**config.mk**
```make
export PLATFORM = ihp-sg13g2
export DESIGN_NAME = main_ctrl_fsm
export DESIGN_NICKNAME = d
export VERILOG_FILES = /design/src/rtl/ctrl_pkg.sv /design/src/rtl/alu_op_enc.sv /design/src/rtl/main_ctrl_fsm.sv
export SDC_FILE = /design/constraint.sdc
export NUM_CORES = 1
export LEC_CHECK = 0
export BUFFER_PORTS_ARGS = -buffer_cell sg13g2_buf_1
export CAP_MARGIN = 20
export CORE_AREA = 22 22 85 88
export DETAILED_ROUTE_END_ITERATION = 10
export DIE_AREA = 0 0 107 110
export GPL_TIMING_DRIVEN = 0
export HOLD_SLACK_MARGIN = 0.05
export MAX_ROUTING_LAYER = Metal4
export PLACE_DENSITY_LB_ADDON = 0.3
export SLEW_MARGIN = 20
export SYNTH_ARGS = -nofsm -noshare
export SYNTH_HDL_FRONTEND = slang
export SYNTH_SLANG_ARGS = --single-unit
export TNS_END_PERCENT = 20
```
**constraint.sdc**
```tcl
create_clock -name clk_i -period 1 [get_ports clk_i]
set_input_delay 0.1 -clock clk_i [delete_from_list [all_inputs] [get_ports clk_i]]
set_output_delay 0.1 -clock clk_i [all_outputs]
set_load 0.01 [all_outputs]
```
**src/rtl/ctrl_pkg.sv**
```systemverilog
// ctrl_pkg: shared encodings for the multi-cycle MIPS-subset control path.
// Holds the opcode constants, the ALUOp classes (also used by the ALU
// controller), the 4-bit FSM state encoding and the datapath mux encodings.
package ctrl_pkg;

  // Opcode field values
  localparam logic [5:0] OP_R    = 6'h00;
  localparam logic [5:0] OP_J    = 6'h02;
  localparam logic [5:0] OP_BEQ  = 6'h04;
  localparam logic [5:0] OP_BNE  = 6'h05;
  localparam logic [5:0] OP_ADDI = 6'h08;
  localparam logic [5:0] OP_SLTI = 6'h0A;
  localparam logic [5:0] OP_ORI  = 6'h0D;
  localparam logic [5:0] OP_LUI  = 6'h0F;
  localparam logic [5:0] OP_LW   = 6'h23;
  localparam logic [5:0] OP_SW   = 6'h2B;

  // ALU operation classes handed to the ALU controller
  localparam logic [2:0] ALUOP_RTYPE = 3'b000;
  localparam logic [2:0] ALUOP_ADD   = 3'b001;
  localparam logic [2:0] ALUOP_ORI   = 3'b010;
  localparam logic [2:0] ALUOP_BNE   = 3'b011;
  localparam logic [2:0] ALUOP_BEQ   = 3'b100;
  localparam logic [2:0] ALUOP_SLTI  = 3'b101;
  localparam logic [2:0] ALUOP_LUI   = 3'b110;

  // ALU operand B select
  localparam logic [1:0] SRCB_RT     = 2'b00;
  localparam logic [1:0] SRCB_FOUR   = 2'b01;
  localparam logic [1:0] SRCB_IMM    = 2'b10;
  localparam logic [1:0] SRCB_IMM_SH = 2'b11;

  // PC source select
  localparam logic [1:0] PCSRC_ALU    = 2'b00;
  localparam logic [1:0] PCSRC_ALUOUT = 2'b01;
  localparam logic [1:0] PCSRC_JUMP   = 2'b10;

  // FSM states; codes 12..15 are unused and recover to S_FETCH
  typedef enum logic [3:0] {
    S_FETCH    = 4'd0,
    S_DECODE   = 4'd1,
    S_MEM_ADDR = 4'd2,
    S_MEM_RD   = 4'd3,
    S_MEM_WB   = 4'd4,
    S_MEM_WR   = 4'd5,
    S_EXEC_R   = 4'd6,
    S_R_WB     = 4'd7,
    S_EXEC_I   = 4'd8,
    S_I_WB     = 4'd9,
    S_BRANCH   = 4'd10,
    S_JUMP     = 4'd11
  } state_t;

endpackage

```
**src/rtl/alu_op_enc.sv**
```systemverilog
// alu_op_enc: combinational ALUOp encoder.
// Maps (state, latched opcode) to the 3-bit ALU class for the ALU controller.
//   i_state  : current FSM state
//   i_op     : opcode latched in DECODE
//   o_alu_op : ALUOp class; 000 in states that do not use the ALU
module alu_op_enc
  import ctrl_pkg::*;
(
  input  state_t      i_state,
  input  logic [5:0]  i_op,
  output logic [2:0]  o_alu_op
);

  always_comb begin
    o_alu_op = ALUOP_RTYPE;
    case (i_state)
      // PC+4 in FETCH, branch target in DECODE, address in MEM_ADDR
      S_FETCH, S_DECODE, S_MEM_ADDR: o_alu_op = ALUOP_ADD;
      S_EXEC_R:                      o_alu_op = ALUOP_RTYPE;
      S_EXEC_I: begin
        case (i_op)
          OP_SLTI: o_alu_op = ALUOP_SLTI;
          OP_ORI:  o_alu_op = ALUOP_ORI;
          OP_LUI:  o_alu_op = ALUOP_LUI;
          default: o_alu_op = ALUOP_ADD;   // ADDI
        endcase
      end
      S_BRANCH: o_alu_op = (i_op == OP_BNE) ? ALUOP_BNE : ALUOP_BEQ;
      default:  o_alu_op = ALUOP_RTYPE;
    endcase
  end

endmodule

```
**src/rtl/main_ctrl_fsm.sv**
```systemverilog
// main_ctrl_fsm: multi-cycle main control unit for the MIPS-subset datapath.
// Sequences fetch/decode/execute/memory/write-back and drives the datapath
// selects and strobes. Memory uses a variable-latency req/ack handshake.
// Ports:
//   clk_i, rst_i (async, active-low)
//   instr_op_i  : IR opcode, valid from DECODE onward
//   zero_i      : branch condition true
//   mem_ack_i   : memory completes current request this cycle
//   mem_read_o / mem_write_o / iord_o          : memory request + address select
//   ir_write_o / pc_write_o / reg_write_o      : strobes
//   reg_dst_o / mem_to_reg_o / alu_src_a_o / alu_src_b_o / pc_src_o : selects
//   alu_op_o    : ALU class for the ALU controller
//   illegal_o   : pulse on unsupported opcode (DECODE)
//   instr_done_o: pulse on retirement
//   state_o     : current state code (debug)
module main_ctrl_fsm
  import ctrl_pkg::*;
(
  input  logic       clk_i,
  input  logic       rst_i,
  input  logic [5:0] instr_op_i,
  input  logic       zero_i,
  input  logic       mem_ack_i,
  output logic       mem_read_o,
  output logic       mem_write_o,
  output logic       iord_o,
  output logic       ir_write_o,
  output logic       pc_write_o,
  output logic       reg_write_o,
  output logic       reg_dst_o,
  output logic       mem_to_reg_o,
  output logic       alu_src_a_o,
  output logic [1:0] alu_src_b_o,
  output logic [1:0] pc_src_o,
  output logic [2:0] alu_op_o,
  output logic       illegal_o,
  output logic       instr_done_o,
  output logic [3:0] state_o
);

  state_t     r_state;
  logic [5:0] r_op;

  state_t     w_next;
  logic       w_mem_read, w_mem_write, w_iord, w_ir_write, w_pc_write;
  logic       w_reg_write, w_reg_dst, w_mem_to_reg, w_alu_src_a;
  logic [1:0] w_alu_src_b, w_pc_src;
  logic       w_illegal, w_done;
  logic [2:0] w_alu_op;

  always_ff @(posedge clk_i or negedge rst_i) begin
    if (!rst_i) begin
      r_state <= S_FETCH;
      r_op    <= '0;
    end else begin
      r_state <= w_next;
      // Later states decode the latched copy; the IR may change after DECODE.
      if (r_state == S_DECODE) r_op <= instr_op_i;
    end
  end

  always_comb begin
    w_next       = r_state;
    w_mem_read   = 1'b0;
    w_mem_write  = 1'b0;
    w_iord       = 1'b0;
    w_ir_write   = 1'b0;
    w_pc_write   = 1'b0;
    w_reg_write  = 1'b0;
    w_reg_dst    = 1'b0;
    w_mem_to_reg = 1'b0;
    w_alu_src_a  = 1'b0;
    w_alu_src_b  = SRCB_RT;
    w_pc_src     = PCSRC_ALU;
    w_illegal    = 1'b0;
    w_done       = 1'b0;
    case (r_state)
      S_FETCH: begin
        w_mem_read  = 1'b1;
        w_alu_src_b = SRCB_FOUR;
        if (mem_ack_i) begin
          w_ir_write = 1'b1;
          w_pc_write = 1'b1;
          w_next     = S_DECODE;
        end
      end
      S_DECODE: begin
        // Speculatively compute the branch target into ALUOut.
        w_alu_src_b = SRCB_IMM_SH;
        case (instr_op_i)
          OP_LW, OP_SW:                      w_next = S_MEM_ADDR;
          OP_R:                              w_next = S_EXEC_R;
          OP_ADDI, OP_SLTI, OP_ORI, OP_LUI:  w_next = S_EXEC_I;
          OP_BEQ, OP_BNE:                    w_next = S_BRANCH;
          OP_J:                              w_next = S_JUMP;
          default: begin
            w_illegal = 1'b1;
            w_next    = S_FETCH;
          end
        endcase
      end
      S_MEM_ADDR: begin
        w_alu_src_a = 1'b1;
        w_alu_src_b = SRCB_IMM;
        w_next      = (r_op == OP_SW) ? S_MEM_WR : S_MEM_RD;
      end
      S_MEM_RD: begin
        w_mem_read = 1'b1;
        w_iord     = 1'b1;
        if (mem_ack_i) w_next = S_MEM_WB;
      end
      S_MEM_WB: begin
        w_reg_write  = 1'b1;
        w_mem_to_reg = 1'b1;
        w_done       = 1'b1;
        w_next       = S_FETCH;
      end
      S_MEM_WR: begin
        w_mem_write = 1'b1;
        w_iord      = 1'b1;
        if (mem_ack_i) begin
          w_done = 1'b1;
          w_next = S_FETCH;
        end
      end
      S_EXEC_R: begin
        w_alu_src_a = 1'b1;
        w_alu_src_b = SRCB_RT;
        w_next      = S_R_WB;
      end
      S_R_WB: begin
        w_reg_write = 1'b1;
        w_reg_dst   = 1'b1;
        w_done      = 1'b1;
        w_next      = S_FETCH;
      end
      S_EXEC_I: begin
        w_alu_src_a = 1'b1;
        w_alu_src_b = SRCB_IMM;
        w_next      = S_I_WB;
      end
      S_I_WB: begin
        w_reg_write = 1'b1;
        w_done      = 1'b1;
        w_next      = S_FETCH;
      end
      S_BRANCH: begin
        w_alu_src_a = 1'b1;
        w_alu_src_b = SRCB_RT;
        w_pc_src    = PCSRC_ALUOUT;
        w_pc_write  = zero_i;
        w_done      = 1'b1;
        w_next      = S_FETCH;
      end
      S_JUMP: begin
        w_pc_write = 1'b1;
        w_pc_src   = PCSRC_JUMP;
        w_done     = 1'b1;
        w_next     = S_FETCH;
      end
      default: w_next = S_FETCH;   // unused codes: all outputs stay 0
    endcase
  end

  alu_op_enc u_alu_op_enc (
    .i_state  (r_state),
    .i_op     (r_op),
    .o_alu_op (w_alu_op)
  );

  // Reset gates every output combinationally so an in-flight request or
  // strobe is dropped the moment rst_i falls, not at the next edge.
  assign mem_read_o   = rst_i & w_mem_read;
  assign mem_write_o  = rst_i & w_mem_write;
  assign iord_o       = rst_i & w_iord;
  assign ir_write_o   = rst_i & w_ir_write;
  assign pc_write_o   = rst_i & w_pc_write;
  assign reg_write_o  = rst_i & w_reg_write;
  assign reg_dst_o    = rst_i & w_reg_dst;
  assign mem_to_reg_o = rst_i & w_mem_to_reg;
  assign alu_src_a_o  = rst_i & w_alu_src_a;
  assign alu_src_b_o  = {2{rst_i}} & w_alu_src_b;
  assign pc_src_o     = {2{rst_i}} & w_pc_src;
  assign alu_op_o     = {3{rst_i}} & w_alu_op;
  assign illegal_o    = rst_i & w_illegal;
  assign instr_done_o = rst_i & w_done;
  assign state_o      = r_state;

endmodule

```
==> results.json, run 1 <==
{
  "yosysMostFrequentCell": "nand2_1",
  "cts_sinks": 10,
  "drive_above_1_share_pct": 40.0,
  "clkLatencyLatePin_ps": 170,
  "io-pin-count": 32,
  "synth-seq-cells": 10,
  "grt_pass1_wl_mm": 8.60,
  "root_buffer": "buf_2",
  "grt_pass1_vias": 1267,
  "fin_crit_sh_pct": 115,
  "seq_area_um2": 503,
  "portBuffers": 31,
  "p_per_area_nw_per_um2": 1110,
  "via_per_inst": 6.66,
  "yosys_warnings": 1,
  "cts_tree": "done",
  "ant_nets": 0,
  "critPathKind": "flip-flop to primary output",
  "max_stage_delay_ps": 260,
  "track_usage_pct": 9.27,
  "seq_area_frac_synth_pct": 26.4,
  "hold_class": "primary input to flip-flop",
  "arrival_ps": 1050,
  "htreeDepth": 1,
  "grt_overflow_total": 0,
  "fin_skew_ps": 8.32,
  "hold_depth": 3,
  "r2r_setup_slack_ps": -100,
  "numCtsBuffers": 3,
  "nWellTaps": 0,
  "antenna_cells": 0,
  "fin_hold_ws_ps": 139,
  "leakagePower_nw": 103,
  "final_hold_viol_count": 0,
  "status": "finished with violations",
  "postCtsHoldBufs": 0,
  "syn_area_um2": 1850,
  "endpoint_kind": "primary output",
  "clk_pin_slew_ps": 80,
  "yosys.cell_types.count": 33,
  "rsz0062_at_grt": "yes",
  "vias": 1366,
  "crit_chain": "buf_8, nor3_2, a21oi_2, o21ai_1, and2_1, buf_2",
  "syn_inst": 141,
  "tightest_slew_ps": 251,
  "critPathLaunch": "state_o[2]",
  "yosys.area.top_type_share_pct": 26.4,
  "routed_wl_mm": 6.21,
  "drv_fanout": 0,
  "cap_viol_max_count": 0,
  "total_power_mw": 3.09,
  "final.setup.tns_ps": -1110,
  "critPathBufInv": 2,
  "worstHoldStart": "instr_op_i[4]",
  "place.gp.congestion": 0.629,
  "reg2reg_from": "state_o[1]",
  "syn_to_final_growth_pct": 50.0,
  "layout_setup_ws_ps": -153,
  "finalMaxSlewViolations": 0,
  "grt_start_max_net_pins": 9,
  "ys_top_cells_by_count": "15 x nand2_1, 14 x o21ai_1, 13 x nor2_1",
  "min_to": "r_op[4]",
  "synth_fp_nets": 151,
  "drt_iter0_markers": 180,
  "fmax_mhz": 867,
  "clock_path_buffers": 2,
  "ys_top_cells_by_area": "dfrbpq_1 26%, buf_8 7.6%, o21ai_1 6.9%",
  "slew_headroom_pct": 90.0,
  "cp_top_family": "flip-flops",
  "rows": 17,
  "min_period_ps": 1150,
  "hpwl_mm": 3.75,
  "drc_errors": 0,
  "start_util_pct": 45.8,
  "dieWidth_um": 107,
  "critical_path.max_fanout": 8,
  "core_area_um2": 4040,
  "fillers": 204,
  "finalSetupViolCount": 19,
  "wire_per_inst_um": 30.3,
  "worst_setup_path_start_kind": "flip-flop",
  "vdd_drop_max_uv": 7160,
  "drt-pass1-iter-count": 4,
  "multi_input_area_um2": 1290,
  "synthFlopType": "dfrbpq_1",
  "final_nets": 217,
  "dieArea_um2": 11800,
  "synth.largest_area_cell": "dfrbpq_1",
  "r2r_cells": 7,
  "final_cell_area_um2": 2780,
  "antenna_found_initial": 0,
  "die_height_um": 110,
  "cp.required_ps": 900,
  "slowest_stage": "dfrbpq_2",
  "syn_avg_cell_area_um2": 13.1,
  "rr_endpoint": "state_o[1]",
  "place_area_um2": 2140,
  "violations": "negative setup slack"
}
[cell usage in the layout (no fill, tap or decap), drive strengths merged]
cell type and instances:
inv 9, nand4 1, dfrbpq 10, and3 2
o21ai 14, nor3 9, nor4 7, xnor2 1
nor2 15, nand2b 5, buf 72, or2 4
nor2b 6, mux2 6, nand3 4, and2 4
a221oi 2, a21oi 10, a22oi 1, or3 1
a21o 2, nand2 16, xor2 2, nand3b 2
[worst reg2reg max path: stages (launching register included)]
cell and delay [ps]:
dfrbpq_2 210, buf_8 90, nor2b_2 110, buf_1 80, nor4_2 130, nor2_2 50, and2_1 90, a221oi_1 190
[how the worst max path moves through the flow]
| stage | to | slack, ps | depth (start not counted) |
|---|---|---|---|
| finish | reg_write_o | -150 | 6 |
| CTS | instr_done_o | -80 | 7 |
| detailed placement | alu_op_o[1] | -280 | 6 |
| global route | reg_write_o | -210 | 6 |
| floorplan | alu_op_o[1] | 110 | 4 |
| global placement | alu_op_o[1] | -330 | 5 |
[repair_timing]
action | in CTS | in global routing
setup endpoints to repair | 28 | 28
endpoints found under the hold margin | 0 | 0
setup buffers | 18 | 8
pin swaps | 9 | 10
resized for setup | 63 | 29
[sequential cells by signal, summed over array words and instances, names as in the netlist]
| name | count |
|---|---|
| state_o | 4 |
| r_op | 6 |
[stage by stage]
step | util [%] | setup WS, ps | std cells
floorplan | - | 113 | 141
global placement | 51.4 | -326 | 172
detailed placement | 52.9 | -279 | 180
CTS | 64.8 | -83.6 | 199
global route | 68.7 | -206 | 205
finish | 68.7 | -153 | 205
[logic make-up after synthesis]
family	count (synthesis)	share of synthesized area [%]
flops	10	26.4
buf+inv	17	11.1
xor+xnor	3	2.35
mux	6	5.88
compound gates	29	15.6
simple gates	76	38.7
[per-layer routing]
layer,global-route usage [%],wire [um],up-vias
Metal1,-,-,624
Metal4,1.02,637,0
Metal2,17.2,3140,637
Metal5,-,0,-
Metal3,9.49,2430,105
[power by group]
| group | switching, mW | total (mW) | internal (mW) |
|---|---|---|---|
| logic | 0.937 | 1.99 | 1.06 |
| registers | 0.131 | 0.934 | 0.802 |
| clock network | 0.101 | 0.161 | 0.0603 |
[cell type report]
cell class                      count  area share [%]
Sequential cell                    10            18.1
Multi-Input combinational cell    114            46.4
Inverter                            9            2.22
Buffer                              5            5.81
Clock buffer                        3           0.980
Timing Repair Buffer               64            26.5
Note: power is estimated with default switching activity, not from simulation.
==> run 2: changes to the inputs <==
Settings changed: PLACE_DENSITY_LB_ADDON 0.3 to 0.05, SETUP_SLACK_MARGIN from default to 0.1.
==> run 2 against run 1 <==
Total power decreased by 6.2%. The run still ends with negative setup slack unresolved. Largest power group unchanged. Fmax is 1.5% lower. Sequential power shrank 2%. Clock power down 12%. Critical path type unchanged. Sequential cell count did not move. Worst setup slack got worse by 18 ps. Core utilization down 2.1 points.
==> results.json, run 2 (synthesized netlist as in run 1, its figures left out) <==
{
  "status": "finished with violations",
  "violations": "negative setup slack",
  "seq_area_um2": 501,
  "portBuffers": 31,
  "dieWidth_um": 107,
  "rr_endpoint": "state_o[1]",
  "final_hold_viol_count": 0,
  "antenna_found_initial": 0,
  "grt_start_max_net_pins": 9,
  "grt_util_metal4_pct": 0,
  "die_height_um": 110,
  "track_usage_pct": 8.19,
  "reg2reg_from": "state_o[2]",
  "drt_iter0_markers": 83,
  "endpoint_kind": "primary output",
  "cap_viol_max_count": 0,
  "internal_power_mw": 1.85,
  "drv_fanout": 0,
  "cts_tree": "done",
  "rows": 17,
  "pwr-share-clk_pct": 4.9,
  "fin_crit_sh_pct": 117,
  "htreeDepth": 1,
  "nWellTaps": 0,
  "final.setup.tns_ps": -1790,
  "vdd_drop_max_uv": 7990,
  "dieArea_um2": 11800,
  "p_sw_share_pct": 36.2,
  "p_per_area_nw_per_um2": 1070,
  "rsz0062_at_grt": "yes",
  "clkLatencyLatePin_ps": 160,
  "hold_class": "primary input to async pin",
  "metal3WireLength_mm": 2.32,
  "cts_sinks": 10,
  "tightest_slew_ps": 223,
  "clk_pin_slew_ps": 60,
  "drive_above_1_share_pct": 36.2,
  "syn_to_final_growth_pct": 45.4,
  "numCtsBuffers": 3,
  "top_register": "r_op",
  "net-switching-power_mw": 1.05,
  "antenna_cells": 0,
  "finalSetupViolCount": 18,
  "final_core_util_pct": 66.7,
  "final_nets": 211,
  "routed-wl-metal4_um": 267,
  "leakagePower_nw": 107,
  "worst_setup_path_start_kind": "flip-flop",
  "io-pin-count": 32,
  "critPathKind": "flip-flop to primary output",
  "hpwl_mm": 3.61,
  "r2r_setup_slack_ps": -30,
  "core_area_um2": 4040,
  "routed_wl_mm": 5.15,
  "min_period_ps": 1170,
  "finalMaxSlewViolations": 0,
  "fmax_mhz": 854,
  "slew_headroom_pct": 91.1,
  "clock_path_buffers": 2,
  "wire_per_inst_um": 25.9,
  "drc_errors": 0,
  "fillers": 217,
  "place.gp.congestion": 0.671,
  "cp.required_ps": 900,
  "top_usage_layer": "Metal2",
  "grt_pass1_wl_mm": 7.66,
  "drt-pass1-iter-count": 4,
  "ant_nets": 0,
  "vias": 1218,
  "wl_metal2_mm": 2.56,
  "grt_overflow_total": 0,
  "final_cell_mix": "30 x buf_1, 21 x buf_2, 14 x o21ai_1",
  "start_util_pct": 45.8,
  "root_buffer": "buf_2",
  "r2r_cells": 8,
  "grt_pass1_vias": 1201,
  "layout_setup_ws_ps": -171,
  "multi_input_area_um2": 1250,
  "fin_skew_ps": 7.37,
  "via_per_inst": 6.12,
  "combinationalPowerShare_pct": 63.4,
  "largest_reg_flops": 6,
  "grt_util_metal3_pct": 9.33,
  "metal2_usage_pct": 14.9,
  "final_common_cell": "buf_1",
  "arrival_ps": 1070,
  "stdcell_count": 199,
  "critical_path.max_fanout": 8,
  "dpl.cell_count": 180,
  "pwr-share-seq_pct": 31.7
}
-- run 2: cell count changes in the layout (fill, tap and decap cells not counted), moves of 3 or more --
cell	delta
buf_8	+3
buf_1	-6
nor2_2	-4
nor2b_1	+3
nor2_1	+4
nor2b_2	-3
-- run 2: final cells by class --
| type | count | area share [%] |
|---|---|---|
| Inverter | 9 | 2.36 |
| Multi-Input combinational cell | 114 | 46.3 |
| Sequential cell | 10 | 18.6 |
| Clock buffer | 3 | 1.01 |
| Buffer | 8 | 8.08 |
| Timing Repair Buffer | 55 | 23.7 |
-- run 2: metrics by stage --
stage               setup WS (ps)  cell area, um^2  power, mW  hold slack (ps)
floorplan                     113             1850       1.80              197
global placement             -352             2080       2.09              305
detailed placement           -467             2140       2.14              308
CTS                          -163             2560       2.72              125
global route                 -237             2690       3.05              143
finish                       -171             2690       2.90              136
-- run 2: power by group through the flow --
stage / Sequential [mW] / Combinational, mW / Clock [mW]
after global placement: 0.894 / 1.19 / 0
final: 0.916 / 1.84 / 0.142
after detailed placement: 0.899 / 1.24 / 0
after floorplan: 0.884 / 0.912 / 0
after CTS: 0.906 / 1.67 / 0.151
after global routing: 0.935 / 1.95 / 0.164
-- run 2: worst max-delay path by stage --
stage               startpoint           to  slack [ps]  depth (start not counted)
finish              state_o[2]  alu_op_o[1]        -170                          6
detailed placement       rst_i  alu_op_o[1]        -470                          7
global placement         rst_i  alu_op_o[1]        -350                          5
CTS                 state_o[2]  reg_write_o        -160                          9
global route        state_o[2]  alu_op_o[2]        -240                          7
floorplan           state_o[2]  alu_op_o[1]         110                          4
-- run 2: routing by layer --
metal   part of all wire [%]  vias to the layer above
Metal5                     0                        -
Metal4                   5.2                        0
Metal3                    45                       40
Metal2                    50                      572
Metal1                     -                      606
-- run 2: repair_timing --
| item | in CTS | in global routing |
|---|---|---|
| setup endpoints to repair | 28 | 28 |
| resized for setup | 53 | 22 |
| pin swaps | 15 | 16 |
| hold buffers | 0 | 0 |
| setup buffers | 8 | 8 |
-- run 2: critical path: stages (launching register included) --
cell	delay, ps
dfrbpq_2	210
buf_8	80
buf_16	70
nand2b_1	110
or2_1	160
nor4_2	150
buf_2	120
